## src/rtl/pwm_multi.sv

```systemverilog
// pwm_multi: N-channel PWM generator sharing one prescaler and one R-bit
// period counter. Duty values are double-buffered and take effect only at
// period boundaries. Counting is edge-aligned or center-aligned, chosen per
// period.
//
// Ports:
//   clk          system clock, rising edge
//   rst          synchronous active-low reset
//   dvsr         prescaler divisor, one count tick every dvsr+1 clocks
//   duty         packed duty values, channel i at [i*(R+1) +: R+1]
//   load         strobe: capture duty into the pending buffer
//   mode         0 = edge-aligned, 1 = center-aligned (applied at boundary)
//   inv          per-channel output inversion (unbuffered)
//   pwm_out      registered PWM outputs
//   period_start one-clock pulse on the first output cycle of each period
module pwm_multi #(
  parameter int unsigned R = 8,
  parameter int unsigned N = 4
) (
  input  logic               clk,
  input  logic               rst,
  input  logic [31:0]        dvsr,
  input  logic [N*(R+1)-1:0] duty,
  input  logic               load,
  input  logic               mode,
  input  logic [N-1:0]       inv,
  output logic [N-1:0]       pwm_out,
  output logic               period_start
);

  localparam int unsigned DW = R + 1;
  localparam logic [R-1:0] DMAX = '1;

  logic [31:0]             pre_q, pre_d;
  logic [R-1:0]            cnt_q, cnt_d;
  logic                    up_q, up_d;
  logic                    mode_act_q, mode_act_d;
  logic [N-1:0][DW-1:0]    pend_q, pend_d;
  logic [N-1:0][DW-1:0]    act_q, act_d;
  logic                    pflag_q, pflag_d;
  logic                    bnd_q;
  logic                    ps_q;
  logic [N-1:0]            pwm_q, pwm_d;
  logic                    tick_c;
  logic                    bnd_c;

  // State registers
  always_ff @(posedge clk) begin
    if (!rst) begin
      pre_q      <= '0;
      cnt_q      <= '0;
      up_q       <= 1'b1;
      mode_act_q <= 1'b0;
      pend_q     <= '0;
      act_q      <= '0;
      pflag_q    <= 1'b0;
      bnd_q      <= 1'b0;
      ps_q       <= 1'b0;
      pwm_q      <= '0;
    end else begin
      pre_q      <= pre_d;
      cnt_q      <= cnt_d;
      up_q       <= up_d;
      mode_act_q <= mode_act_d;
      pend_q     <= pend_d;
      act_q      <= act_d;
      pflag_q    <= pflag_d;
      bnd_q      <= bnd_c;
      ps_q       <= bnd_q;
      pwm_q      <= pwm_d;
    end
  end

  // Prescaler, period counter and boundary detection
  always_comb begin
    tick_c     = (pre_q == '0);
    // >= so that lowering dvsr below the current count wraps immediately
    pre_d      = (pre_q >= dvsr) ? '0 : pre_q + 32'd1;
    cnt_d      = cnt_q;
    up_d       = up_q;
    mode_act_d = mode_act_q;
    bnd_c      = 1'b0;
    if (tick_c) begin
      if (!mode_act_q) begin
        if (cnt_q == DMAX) bnd_c = 1'b1;
        else               cnt_d = cnt_q + R'(1);
      end else if (up_q) begin
        if (cnt_q == DMAX) begin
          cnt_d = DMAX - R'(1);
          up_d  = 1'b0;
        end else begin
          cnt_d = cnt_q + R'(1);
        end
      end else begin
        if (cnt_q == R'(1)) bnd_c = 1'b1;
        else                cnt_d = cnt_q - R'(1);
      end
      if (bnd_c) begin
        cnt_d      = '0;
        up_d       = 1'b1;
        mode_act_d = mode;
      end
    end
  end

  // Duty double-buffer; a load on a boundary cycle stays pending for the next one
  always_comb begin
    pend_d  = pend_q;
    act_d   = act_q;
    pflag_d = pflag_q;
    if (bnd_c && pflag_q) begin
      act_d   = pend_q;
      pflag_d = 1'b0;
    end
    if (load) begin
      for (int unsigned i = 0; i < N; i++) begin
        pend_d[i] = duty[i*DW +: DW];
      end
      pflag_d = 1'b1;
    end
  end

  // Compare; act >= 2^R is always above the counter, giving constant high
  always_comb begin
    pwm_d = '0;
    for (int unsigned i = 0; i < N; i++) begin
      pwm_d[i] = ({1'b0, cnt_q} < act_q[i]) ^ inv[i];
    end
  end

  assign pwm_out      = pwm_q;
  assign period_start = ps_q;

endmodule
```

## config.mk

```make
export PLATFORM = asap7
export DESIGN_NAME = pwm_multi
export DESIGN_NICKNAME = d
export VERILOG_FILES = /design/src/rtl/pwm_multi.sv
export SDC_FILE = /design/constraint.sdc
export NUM_CORES = 1
export LEC_CHECK = 0
export ABC_AREA = 0
export CAP_MARGIN = 10
export CORE_ASPECT_RATIO = 2
export CORE_MARGIN = 1
export CORE_UTILIZATION = 65
export CORNER = TC
export CTS_CLUSTER_SIZE = 40
export DETAILED_ROUTE_END_ITERATION = 12
export DONT_BUFFER_PORTS = 1
export GPL_TIMING_DRIVEN = 0
export PLACE_DENSITY_LB_ADDON = 0.05
export SLEW_MARGIN = 20
export SYNTH_ARGS = -nofsm -noshare
export SYNTH_HDL_FRONTEND = slang
export SYNTH_SLANG_ARGS = --single-unit
```

## constraint.sdc

```tcl
# times in ps, capacitances in fF
create_clock -name clk -period 1040 [get_ports clk]
set_input_delay 104 -clock clk [delete_from_list [all_inputs] [get_ports clk]]
set_output_delay 104 -clock clk [all_outputs]
set_load 2 [all_outputs]
```

## asap7_excerpts/config.mk

```make
# Some lines of asap7/config.mk
# A value set with ?= is a default, which the design's own settings replace.
export DONT_USE_CELLS          = *x1p*_ASAP7* *xp*_ASAP7*
export DONT_USE_CELLS          += SDF* ICG*
export PLACE_DENSITY ?= 0.60
export MIN_ROUTING_LAYER       ?= M2
export MIN_CLK_ROUTING_LAYER   ?= M4
export MAX_ROUTING_LAYER       ?= M7
```

## asap7_excerpts/tech.lef

```lef
# Some lines of asap7/lef/asap7_tech_1x_201209.lef
LAYER M2
  TYPE ROUTING ;
  DIRECTION HORIZONTAL ;
  WIDTH 0.018 ;
  PITCH 0.045 0.036 ;
END M2
LAYER M3
  TYPE ROUTING ;
  DIRECTION VERTICAL ;
  PITCH 0.036 ;
  WIDTH 0.018 ;
END M3
LAYER M4
  TYPE ROUTING ;
  DIRECTION HORIZONTAL ;
  PITCH 0.048 ;
  WIDTH 0.024 ;
END M4
LAYER M5
  TYPE ROUTING ;
  DIRECTION VERTICAL ;
  PITCH 0.048 ;
  WIDTH 0.024 ;
END M5
LAYER M6
  TYPE ROUTING ;
  DIRECTION HORIZONTAL ;
  PITCH 0.064 ;
  WIDTH 0.032 ;
END M6
LAYER M7
  TYPE ROUTING ;
  DIRECTION VERTICAL ;
  PITCH 0.064 ;
  WIDTH 0.032 ;
  TYPE ROUTING ;
  DIRECTION VERTICAL ;
END M7
# Some lines of asap7/lef/asap7sc7p5t_28_R_1x_220121a.lef
SITE asap7sc7p5t
  CLASS CORE ;
  SIZE 0.054 BY 0.270 ;
END asap7sc7p5t
```

## asap7_excerpts/setRC.tcl

```tcl
# Some lines of asap7/setRC.tcl
# kohm/um and fF/um, for estimates until the routed wires are extracted.
set_layer_rc -layer M2 -resistance 4.62311E-02 -capacitance 1.84542E-01
set_layer_rc -layer M3 -resistance 3.63251E-02 -capacitance 1.53955E-01
set_layer_rc -layer M4 -resistance 2.03083E-02 -capacitance 1.89434E-01
set_layer_rc -layer M5 -resistance 1.93005E-02 -capacitance 1.71593E-01
set_layer_rc -layer M6 -resistance 1.18619E-02 -capacitance 1.76146E-01
set_layer_rc -layer M7 -resistance 1.25311E-02 -capacitance 1.47030E-01
set_wire_rc -signal -resistance 3.23151E-02 -capacitance 1.73323E-01
set_wire_rc -clock -resistance 5.13971E-02 -capacitance 1.44549E-01
```

## asap7_excerpts/cells.lib

```liberty
/* Parts of the Liberty data used for synthesis and timing (excerpt, values as in the source).
   Cells: for some kinds of gate, the type with the most total area after synthesis of the first
   run. It also covers part of the worst setup path after layout of the first run. Some of that
   path's arcs have their delay table, in full. Of an arc's conditions, only those that set its
   delay on the path are kept. The other tables are samples, cut to their first index points. All
   files have the units and conditions of the first. Everything else is left out. */
/* asap7/lib/NLDM/asap7sc7p5t_INVBUF_RVT_TT_nldm_220122.lib.gz */
library (asap7sc7p5t_INVBUF_RVT_TT_nldm_211120) {
  delay_model : table_lookup;
  capacitive_load_unit (1,ff);
  leakage_power_unit : "1pW";
  time_unit : "1ps";
  voltage_unit : "1V";
  input_threshold_pct_fall : 50;
  input_threshold_pct_rise : 50;
  nom_temperature : 25;
  nom_voltage : 0.7;
  output_threshold_pct_fall : 50;
  output_threshold_pct_rise : 50;
  slew_lower_threshold_pct_fall : 10;
  slew_lower_threshold_pct_rise : 10;
  slew_upper_threshold_pct_fall : 90;
  slew_upper_threshold_pct_rise : 90;
  operating_conditions (PVT_0P7V_25C) {
    process : 1;
    temperature : 25;
    voltage : 0.7;
  }
  lu_table_template (delay_template_7x7_x1) {
    variable_1 : input_net_transition;
    variable_2 : total_output_net_capacitance;
  }
  cell (BUFx2_ASAP7_75t_R) {
    area : 0.0729;
    leakage_power () {
      value : 136.426;
    }
    pin (Y) {
      direction : output;
      function : "A";
    }
    pin (A) {
      direction : input;
      capacitance : 0.534279;
    }
  }
  cell (BUFx3_ASAP7_75t_R) {
    area : 0.08748;
    pin (Y) {
      direction : output;
      function : "A";
      timing () {
        related_pin : "A";
        timing_sense : positive_unate;
        timing_type : combinational;
        cell_fall (delay_template_7x7_x1) {
          index_1 ("5, 10, 20, 40, 80, 160, 320");
          index_2 ("1.44, 2.88, 5.76, 11.52, 23.04, 46.08, 92.16");
          values ( \
            "16.6395, 18.8667, 22.6254, 29.2754, 41.9648, 67.0208, 116.975", \
            "18.3329, 20.5664, 24.3236, 30.9962, 43.6936, 68.7655, 118.733", \
            "22.0225, 24.2364, 27.9728, 34.4761, 47.1618, 72.2073, 122.171", \
            "28.2286, 30.5576, 34.4179, 41.1153, 53.6814, 78.6843, 128.637", \
            "36.802, 39.3076, 43.3931, 50.3196, 63.009, 88.0221, 137.98", \
            "48.5232, 51.374, 55.7983, 62.9923, 75.8811, 100.929, 150.946", \
            "64.3952, 67.6884, 72.6856, 80.5673, 93.6845, 118.575, 168.232" \
          );
        }
      }
    }
    pin (A) {
      direction : input;
      capacitance : 0.62959;
    }
  }
}
/* asap7/lib/NLDM/asap7sc7p5t_OA_RVT_TT_nldm_211120.lib.gz */
library (asap7sc7p5t_OA_RVT_TT_nldm_211120) {
  cell (OA211x2_ASAP7_75t_R) {
    area : 0.11664;
    leakage_power () {
      value : 158.446;
    }
    pin (Y) {
      direction : output;
      function : "(A1 * B * C) + (A2 * B * C)";
    }
    pin (A1) {
      direction : input;
      capacitance : 0.488092;
    }
    pin (A2) {
      direction : input;
      capacitance : 0.516908;
    }
    pin (B) {
      direction : input;
      capacitance : 0.393812;
    }
    pin (C) {
      direction : input;
      capacitance : 0.404454;
    }
  }
}
/* asap7/lib/NLDM/asap7sc7p5t_SEQ_RVT_TT_nldm_220123.lib */
library (asap7sc7p5t_SEQ_RVT_TT_nldm_220123) {
  power_lut_template (passive_power_template_7x1) {
    variable_1 : input_transition_time;
  }
  cell (DFFHQNx1_ASAP7_75t_R) {
    area : 0.2916;
    leakage_power () {
      value : 229.737;
    }
    pin (QN) {
      direction : output;
      function : "IQN";
    }
    pin (CLK) {
      direction : input;
      capacitance : 0.474736;
      internal_power () {
        when : "(!D * !QN)";
        fall_power (passive_power_template_7x1) {
          index_1 ("5, 10, 20");
          values ( \
            "0.573837, 0.570405, 0.564506" \
          );
        }
      }
    }
    pin (D) {
      direction : input;
      capacitance : 0.558822;
    }
    ff (IQN,IQNN) {
      clocked_on : "CLK";
      next_state : "!D";
    }
  }
}
/* asap7/lib/NLDM/asap7sc7p5t_SIMPLE_RVT_TT_nldm_211120.lib.gz */
library (asap7sc7p5t_SIMPLE_RVT_TT_nldm_211120) {
  lu_table_template (delay_template_7x7_x1) {
    variable_1 : input_net_transition;
    variable_2 : total_output_net_capacitance;
  }
  cell (NAND2x1_ASAP7_75t_R) {
    area : 0.08748;
    leakage_power () {
      value : 91.2355;
    }
    pin (Y) {
      direction : output;
      function : "(!A) + (!B)";
    }
    pin (A) {
      direction : input;
      capacitance : 0.990183;
    }
    pin (B) {
      direction : input;
      capacitance : 0.990331;
    }
  }
  cell (OR3x1_ASAP7_75t_R) {
    area : 0.08748;
    leakage_power () {
      value : 98.7865;
    }
    pin (Y) {
      direction : output;
      function : "(A) + (B) + (C)";
    }
    pin (A) {
      direction : input;
      capacitance : 0.591509;
    }
    pin (B) {
      direction : input;
      capacitance : 0.553062;
    }
    pin (C) {
      direction : input;
      capacitance : 0.553348;
    }
  }
  cell (XOR2x2_ASAP7_75t_R) {
    area : 0.16038;
    pin (Y) {
      direction : output;
      function : "(A * !B) + (!A * B)";
      timing () {
        related_pin : "B";
        timing_sense : negative_unate;
        timing_type : combinational;
        when : "A";
        cell_rise (delay_template_7x7_x1) {
          index_1 ("5, 10, 20, 40, 80, 160, 320");
          index_2 ("1.44, 2.88, 5.76, 11.52, 23.04, 46.08, 92.16");
          values ( \
            "32.5345, 36.3248, 42.84, 54.7157, 77.7193, 123.356, 214.509", \
            "34.2749, 38.0655, 44.5554, 56.4433, 79.4343, 125.095, 216.234", \
            "37.7394, 41.5295, 48.0387, 59.902, 82.9035, 128.555, 219.702", \
            "43.6157, 47.4716, 53.9766, 65.8144, 88.7999, 134.452, 225.6", \
            "52.0016, 55.7896, 62.2897, 74.1808, 97.1982, 142.854, 233.986", \
            "63.9462, 67.7605, 74.2719, 86.1931, 109.219, 154.952, 246.014", \
            "81.2097, 85.0174, 91.5746, 103.507, 126.559, 172.199, 263.328" \
          );
        }
      }
    }
    pin (A) {
      direction : input;
      capacitance : 0.920837;
    }
    pin (B) {
      direction : input;
      capacitance : 0.972031;
    }
  }
}
```

### The excerpt's cells in the synthesized netlist of the first run

Instances and area
* DFFHQNx1: count 121, area 35.284 µm²
* OA211x2: count 97, area 11.314 µm²
* NAND2x1: count 87, area 7.611 µm²
* BUFx2: count 46, area 3.353 µm²
* OR3x1: count 34, area 2.974 µm²
* XOR2x2: count 12, area 1.925 µm²
* BUFx3: count 3, area 0.262 µm²
* other types (28): count 312, area 30.224 µm²
* all cells: count 712, area 92.948 µm²

### Worst setup path after layout of the first run, arc by arc

Loads are pin plus wire capacitance. Wire resistance can move a delay away from a plain table lookup.

* path kind: reg2reg
* launch clock arrival: 81.9 ps

Arcs
* DFFHQNx1: pins CLK -> QN, edges rise -> fall, wire delay to the input 0.0 ps, input slew 15.8 ps, load 5.56 fF, cell delay 73.9 ps, arrival at the output 155.8 ps
* OR5x1: pins B -> Y, edges fall -> fall, wire delay to the input 0.5 ps, input slew 53.6 ps, load 4.12 fF, cell delay 67.3 ps, arrival at the output 223.7 ps
* OR5x1: pins D -> Y, edges fall -> fall, wire delay to the input 0.5 ps, input slew 42.1 ps, load 0.78 fF, cell delay 52.0 ps, arrival at the output 276.2 ps
* BUFx3: pins A -> Y, edges fall -> fall, wire delay to the input 0.1 ps, input slew 16.7 ps, load 6.02 fF, cell delay 26.6 ps, arrival at the output 302.8 ps
* OR3x1: pins A -> Y, edges fall -> fall, wire delay to the input 1.2 ps, input slew 19.4 ps, load 0.75 fF, cell delay 29.6 ps, arrival at the output 333.7 ps
* BUFx3: pins A -> Y, edges fall -> fall, wire delay to the input 0.1 ps, input slew 12.1 ps, load 7.01 fF, cell delay 25.7 ps, arrival at the output 359.4 ps
* OR4x1: pins C -> Y, edges fall -> fall, wire delay to the input 1.9 ps, input slew 22.5 ps, load 0.67 fF, cell delay 39.2 ps, arrival at the output 400.6 ps
* BUFx3: pins A -> Y, edges fall -> fall, wire delay to the input 0.0 ps, input slew 14.1 ps, load 6.09 fF, cell delay 25.9 ps, arrival at the output 426.5 ps
* OR3x1: pins C -> Y, edges fall -> fall, wire delay to the input 1.0 ps, input slew 19.2 ps, load 2.95 fF, cell delay 40.7 ps, arrival at the output 468.2 ps
* XOR2x2: pins B -> Y, edges fall -> rise, wire delay to the input 0.2 ps, input slew 28.0 ps, load 1.12 fF, cell delay 39.2 ps, arrival at the output 507.6 ps
* AND2x4: pins B -> Y, edges rise -> rise, wire delay to the input 0.1 ps, input slew 12.0 ps, load 0.71 fF, cell delay 18.1 ps, arrival at the output 525.8 ps

* arrival time: 525.9 ps
* required time: 1108.9 ps
* setup slack: 583.0 ps

==> flow_metrics.py, run 1 <==
metrics = {
    "run_status": {
        "outcome": "complete, no violations",
    },
    "timing": {
        "worst-slew-pin-transition_ps": 97.5,
        "maxSlewHeadroom_pct": 69.5,
        "hold_viol_final": 0,
        "setup_total_negative_slack_ps": 0,
        "report.final.slew_viol_count": 0,
        "holdWs_ps": 21.2,
        "timing.clock.skew_ps": 6.00,
        "max_clock_freq_ghz": 2.19,
        "finalCritPeriodShare_pct": 43.9,
        "grt_setup_unrepaired": "false",
        "setup_viol_count_final": 0,
        "fin_crit_ps": 457,
    },
    "floorplanning": {
        "floorplan.die.width_um": 10.5,
        "rows": 62,
        "ios": 81,
        "core_um2": 141,
        "floorplan.initialDensity_pct": 65.9,
        "die_height_um": 18.9,
        "design.die.area_um2": 198,
    },
    "power_and_ir_drop": {
        "net_switching_share_of_the_total_power_pct": 23.6,
        "report.power.total_uw": 347,
        "power.static_leakage_uw": 0.0998,
        "power_per_cell_area_nw_per_um2": 3380,
        "peakVddDrop_uv": 1120,
        "seq_power_share_pct": 42.2,
        "power.share.combinational_pct": 8.5,
        "intPower_uw": 265,
        "share_clk_of_total_power_pct": 49.3,
        "net-switching-power_uw": 81.9,
    },
    "yosys": {
        "synthDistinctLibCells": 35,
        "post_synthesis_area_per_instance_um2": 0.131,
        "synth_nets": 788,
        "synthesis.instances": 712,
        "postSynthRegisterBits": 121,
        "ys_warns": 1,
        "syn_area_um2": 92.9,
        "sequential_element_share_of_the_synthesized_area_pct": 38.0,
    },
    "routing": {
        "detail-route-antenna-nets": 0,
        "drtPass1Iterations": 4,
        "post_drt_wl_per_cell_um": 2.20,
        "detail_route.drc_violations": 0,
        "drt-total-wl_mm": 1.91,
        "routed-via-count": 6458,
        "vias_per_cell": 7.44,
        "dr.first_iter.drc_count": 179,
    },
    "layout": {
        "mostFrequentLayoutCells": "121 x DFFHQNx1_ASAP7_75t_R, 97 x OA211x2_ASAP7_75t_R, 87 x NAND2x1_ASAP7_75t_R, 65 x INVx1_ASAP7_75t_R, 46 x BUFx2_ASAP7_75t_R",
        "leading_cell_type_in_the_layout_fill_and_taps_excluded": "DFFHQNx1_ASAP7_75t_R",
        "finalNetCount": 807,
        "stdcell_area_um2": 103,
        "final_cell_count_no_fill": 868,
        "antenna_cells": 0,
        "areaGrowthSynthToFinish_pct": 10.3,
        "filler_instances": 737,
        "drive_gt1_share_pct": 38.2,
    },
    "min_path": {
        "min_path_type": "in2reg",
    },
    "critical_path": {
        "timing.critical_path.required_ps": 1109,
        "crit_path_start_kind": "flip-flop",
        "timing.reg2reg.setup_slack_ps": 583,
        "critical_path_class": "reg2reg",
        "critical_path.endpoint_type": "flip-flop",
        "max_fanout_on_critical_path": 8,
        "cp_data_arrival_time_ps": 526,
    },
    "cts": {
        "cts_tree": "built",
        "clock_tree.root_cell": "BUFx4_ASAP7_75t_R",
        "cts_sinks": 121,
        "postCtsHoldBufs": 0,
        "insertion_delay_to_the_later_sink_of_the_worst_skew_pair_ps": 83,
        "cts_made_buffers": 17,
        "cts.repair_timing.setup_buffer_count": 0,
        "clock_tree.htree_level_count": 4,
        "ctsResizeCount": 0,
        "clkSlewWorstSetupHoldPaths_ps": 16,
        "cts.path.max_buffers": 2,
    },
    "global_routing": {
        "grt_use_m2_pct": 16.8,
        "grt_util_m4_pct": 3.94,
        "wire_length_of_the_first_global_routing_pass_mm": 2.95,
        "grt_overflow": 0,
        "maximum_number_of_pins_on_one_net_before_global_route_repair": 17,
        "busiest_layer": "M3",
        "via_count_of_the_first_global_routing_pass": 6384,
        "fraction_of_m3_tracks_used_by_global_routing_pct": 29.5,
        "grtUsageTotal_pct": 11.7,
    },
    "place": {
        "number_of_placed_instances_taps_included": 836,
        "detailedPlacementHpwl_mm": 1.54,
        "postPlaceCellArea_um2": 96.6,
        "globalplace.congestion": 0.617,
        "buffer_ports.inserted": 0,
    },
    "flow_run": {
        "cap_viol_max_count": 0,
    },
}
==> critical path, cell delays in order (launching register included) <==
cell	delay, ps
DFFHQNx1_ASAP7_75t_R	74
OR5x1_ASAP7_75t_R	67
OR5x1_ASAP7_75t_R	52
BUFx3_ASAP7_75t_R	27
OR3x1_ASAP7_75t_R	30
BUFx3_ASAP7_75t_R	26
OR4x1_ASAP7_75t_R	39
BUFx3_ASAP7_75t_R	26
OR3x1_ASAP7_75t_R	41
XOR2x2_ASAP7_75t_R	39
AND2x4_ASAP7_75t_R	18
==> synth_stat cells <==
cell type | n | area, µm²
NAND2x1_ASAP7_75t_R | 87 | 7.61
AOI221x1_ASAP7_75t_R | 4 | 0.816
OR3x1_ASAP7_75t_R | 34 | 2.97
INVx1_ASAP7_75t_R | 65 | 2.84
AO32x1_ASAP7_75t_R | 8 | 0.933
AO21x1_ASAP7_75t_R | 30 | 2.62
AOI21x1_ASAP7_75t_R | 4 | 0.467
AO211x2_ASAP7_75t_R | 1 | 0.233
NOR3x1_ASAP7_75t_R | 1 | 0.160
AND2x2_ASAP7_75t_R | 32 | 2.80
OAI21x1_ASAP7_75t_R | 15 | 1.75
AOI211x1_ASAP7_75t_R | 3 | 0.525
OR2x2_ASAP7_75t_R | 12 | 1.05
OR5x1_ASAP7_75t_R | 5 | 0.583
MAJx2_ASAP7_75t_R | 5 | 0.656
OA211x2_ASAP7_75t_R | 97 | 11.3
BUFx3_ASAP7_75t_R | 3 | 0.262
OAI22x1_ASAP7_75t_R | 7 | 1.02
XNOR2x2_ASAP7_75t_R | 14 | 2.25
AND4x1_ASAP7_75t_R | 14 | 1.43
AND3x1_ASAP7_75t_R | 24 | 2.10
OA22x2_ASAP7_75t_R | 6 | 0.875
NAND3x1_ASAP7_75t_R | 4 | 0.642
DFFHQNx1_ASAP7_75t_R | 121 | 35.3
AO22x1_ASAP7_75t_R | 8 | 1.05
AO221x1_ASAP7_75t_R | 2 | 0.292
OR4x1_ASAP7_75t_R | 8 | 0.816
OA222x2_ASAP7_75t_R | 2 | 0.350
AND5x1_ASAP7_75t_R | 2 | 0.233
OA21x2_ASAP7_75t_R | 20 | 2.04
BUFx2_ASAP7_75t_R | 46 | 3.35
AOI22x1_ASAP7_75t_R | 3 | 0.437
NOR2x1_ASAP7_75t_R | 11 | 0.962
XOR2x2_ASAP7_75t_R | 12 | 1.92
AND2x4_ASAP7_75t_R | 2 | 0.292
==> logic make-up after synthesis <==
family,Yosys count,synth area share (%)
xor+xnor,26,4.49
buf+inv,114,6.95
compound gates,210,26.6
flops,121,38.0
fa+ha+maj,5,0.706
simple gates,236,23.3
==> path summary, 6_finish.rpt <==
kind,from,cells after the start,to
min,mode,2,mode_act_q
max reg2reg,pre_q[1],10,pre_q[30]
min reg2reg,bnd_q,1,period_start
max,pre_q[1],10,pre_q[30]
==> through the flow <==
stage	util, %	setup WS, ps
final	72.7	583
after global routing	72.7	571
after CTS	72.7	584
after detailed placement	68.5	587
after global placement	68.5	593
after floorplan	-	612
==> state kept, by name (all words and copies together), names as in the netlist <==
| name | cells |
|---|---|
| pend_q | 36 |
| pwm_out | 4 |
| act_q | 36 |
| pflag_q | 1 |
| pre_q | 32 |
| up_q | 1 |
| mode_act_q | 1 |
| period_start | 1 |
| cnt_q | 8 |
| bnd_q | 1 |
==> routing by layer <==
metal	wire length [µm]	part of all wire, %
M2	509	27
M3	1130	59
M4	135	7.1
M5	133	7.0
M6	0	0
M7	0	0
==> cell type report <==
type	count	area (µm²)	share of cell area [%]
Multi-Input combinational cell	477	51.2	49.9
Tap cell	124	3.62	3.53
Inverter	65	2.84	2.77
Sequential cell	121	35.3	34.4
Clock inverter	9	0.846	0.825
Buffer	49	3.62	3.53
Clock buffer	23	5.12	4.99
==> power by group through the flow <==
stage	registers (µW)	clock network [µW]	logic, µW
4_1_cts	147	172	29.1
3_3_place_gp	151	0	28.5
2_1_floorplan	150	0	25.6
5_1_grt	147	176	30.5
3_5_place_dp	151	0	29.1
6_report	146	171	29.4
No activity file was read; power rests on OpenSTA's default activity.
==> inputs of run 2 (changes only) <==
CORE_UTILIZATION = 63   (was 65)
clock period = 430 ps   (was 1040 ps; I/O delays follow)
==> run 2 against run 1 <==
  * Critical endpoint unchanged
  * Register-to-register slack worse by 570 ps
  * Setup slack got worse by 570 ps
  * Clock skew rose by 0.068 ps
  * Count of clock-buffer cells in the layout up 6
  * Sequential cell count did not move
  * Largest cell class unchanged
  * Combinational power grew to 3.0 times the previous value
  * Sequential share of layout area is 2.1 points lower
==> flow_metrics.py, run 2 (synthesis results as in run 1) <==
metrics = {
    "routing": {
        "dr.first_iter.drc_count": 139,
        "detail_route.drc_violations": 0,
        "routed-via-count": 6920,
        "detail-route-antenna-nets": 0,
        "drtPass1Iterations": 4,
        "vias_per_cell": 7.19,
        "post_drt_wl_per_cell_um": 2.06,
        "drt-total-wl_mm": 1.99,
    },
    "power_and_ir_drop": {
        "peakVddDrop_uv": 3690,
        "report.power.total_uw": 839,
        "power_per_cell_area_nw_per_um2": 7680,
        "power.static_leakage_uw": 0.108,
    },
    "place": {
        "buffer_ports.inserted": 0,
        "globalplace.congestion": 0.585,
        "detailedPlacementHpwl_mm": 1.52,
        "number_of_placed_instances_taps_included": 838,
        "postPlaceCellArea_um2": 96.6,
    },
    "critical_path": {
        "timing.critical_path.required_ps": 500,
        "critical_path.endpoint_type": "flip-flop",
        "crit_path_top_delay_cell": "OR5x1_ASAP7_75t_R",
        "max_fanout_on_critical_path": 8,
        "crit_path_start_kind": "flip-flop",
        "crit_path_max_incr_delay_ps": 55,
        "critical_path_buf_inv_count": 3,
        "cp_data_arrival_time_ps": 490,
        "critical_path_class": "reg2reg",
        "worst_path_most_repeated_cell": "BUFx3_ASAP7_75t_R",
        "timing.critical_path.cells": "OR5x1, OR5x1, BUFx3, OR3x1, BUFx3, OR4x1, BUFx3, OR3x1, XOR2x2, AND2x4",
        "critical-path-top-delay-family": "simple AND/OR/NAND/NOR gates",
    },
    "global_routing": {
        "busiest_layer": "M3",
        "maximum_number_of_pins_on_one_net_before_global_route_repair": 17,
        "grt_use_m2_pct": 18.2,
        "fraction_of_m3_tracks_used_by_global_routing_pct": 32.0,
        "via_count_of_the_first_global_routing_pass": 6809,
        "grtUsageTotal_pct": 12.2,
        "grt_overflow": 0,
        "grt_util_m4_pct": 3.37,
        "wire_length_of_the_first_global_routing_pass_mm": 3.11,
    },
    "run_status": {
        "outcome": "complete, no violations",
    },
    "layout": {
        "sequential_standard_cell_area_um2": 35.3,
        "leading_cell_type_in_the_layout_fill_and_taps_excluded": "BUFx2_ASAP7_75t_R",
        "stdcell_area_um2": 109,
        "final_cell_count_no_fill": 962,
        "filler_instances": 767,
        "drive_gt1_share_pct": 45.1,
        "mostFrequentLayoutCells": "134 x BUFx2_ASAP7_75t_R, 120 x DFFHQNx1_ASAP7_75t_R, 97 x OA211x2_ASAP7_75t_R, 87 x NAND2x1_ASAP7_75t_R, 65 x INVx1_ASAP7_75t_R",
        "finalNetCount": 900,
        "final_util_pct": 75.2,
        "area_used_by_multi_input_combinational_logic_um2": 51.2,
        "areaGrowthSynthToFinish_pct": 17.5,
        "antenna_cells": 0,
        "layout_top_registers": "act_q (36), pend_q (36), pre_q (32)",
    },
    "cts": {
        "cts_made_buffers": 17,
        "clkSlewWorstSetupHoldPaths_ps": 14,
        "insertion_delay_to_the_later_sink_of_the_worst_skew_pair_ps": 84,
        "clock_tree.htree_level_count": 4,
        "cts_tree": "built",
        "cts.path.max_buffers": 2,
        "cts_sinks": 121,
        "clock_tree.root_cell": "BUFx4_ASAP7_75t_R",
    },
    "timing": {
        "worst-slew-pin-transition_ps": 85.0,
        "timing.clock.skew_ps": 6.06,
        "fin_crit_ps": 420,
        "hold_viol_final": 0,
        "setup_viol_count_final": 0,
        "maxSlewHeadroom_pct": 73.5,
        "grt_setup_unrepaired": "false",
        "report.final.slew_viol_count": 0,
        "max_clock_freq_ghz": 2.38,
        "finalCritPeriodShare_pct": 97.7,
    },
    "flow_run": {
        "cap_viol_max_count": 0,
    },
    "floorplanning": {
        "ios": 81,
        "floorplan.die.width_um": 10.6,
        "floorplan.initialDensity_pct": 64.0,
        "core_um2": 145,
        "design.die.area_um2": 203,
        "rows": 63,
        "die_height_um": 19.2,
    },
    "min_path": {
        "min_path_type": "in2reg",
    },
}
-- run 2: metrics by stage --
step           setup TNS [ps]  setup slack (ps)  hold WS, ps
2_1_floorplan               0              2.33         45.8
3_3_place_gp            -40.9             -16.9         46.5
3_5_place_dp            -51.6             -19.8         46.5
4_1_cts                     0              6.78         7.17
5_1_grt                     0              1.70         5.06
6_report                    0              9.97         8.86
-- run 2: cell type report --
cell class	instances	area share [%]
Multi-Input combinational cell	477	46.9
Timing Repair Buffer	93	6.29
Sequential cell	121	32.3
Tap cell	126	3.36
Buffer	49	3.32
Clock inverter	2	0.134
Clock buffer	29	5.06
Inverter	65	2.60
-- run 2: where the power goes --
group,internal (µW),switching [µW],total (µW),leakage (µW)
sequential,346,8.09,354,0.0269
clock,262,134,397,0.00829
combinational,45.7,42.4,88.2,0.0724
total,654,185,839,0.108
-- run 2: repair_timing --
action	CTS	global route
hold buffers	87	0
gates resized for setup	1	1
hold endpoints to repair	41	0
pin swaps	1	0
setup buffers	6	0
setup endpoints to repair	4	2
-- run 2: final timing paths --
check	from	slack, ps	endpoint	cells past startpoint
max	pre_q[4]	10	pre_q[30]	10
min	duty[9]	9	pend_q[9]	3
max reg2reg	pre_q[4]	10	pre_q[30]	10
min reg2reg	bnd_q	50	period_start	1
-- run 2: per-layer routing --
metal,routed length [µm],share of wire [%],vias to the layer above
M1,-,-,2758
M2,564,28,3727
M3,1230,62,363
M4,120,6.0,72
M5,73,3.7,0
M6,0,0,0
M7,0,0,-
-- run 2: worst register-to-register path: cells and delay by family, from the launching register on --
kind,cells,stage delay (ps)
xor gates and xnor gates,1,40
DFF,1,54
and+or+nand+nor,6,235
buffers and inverters,3,78
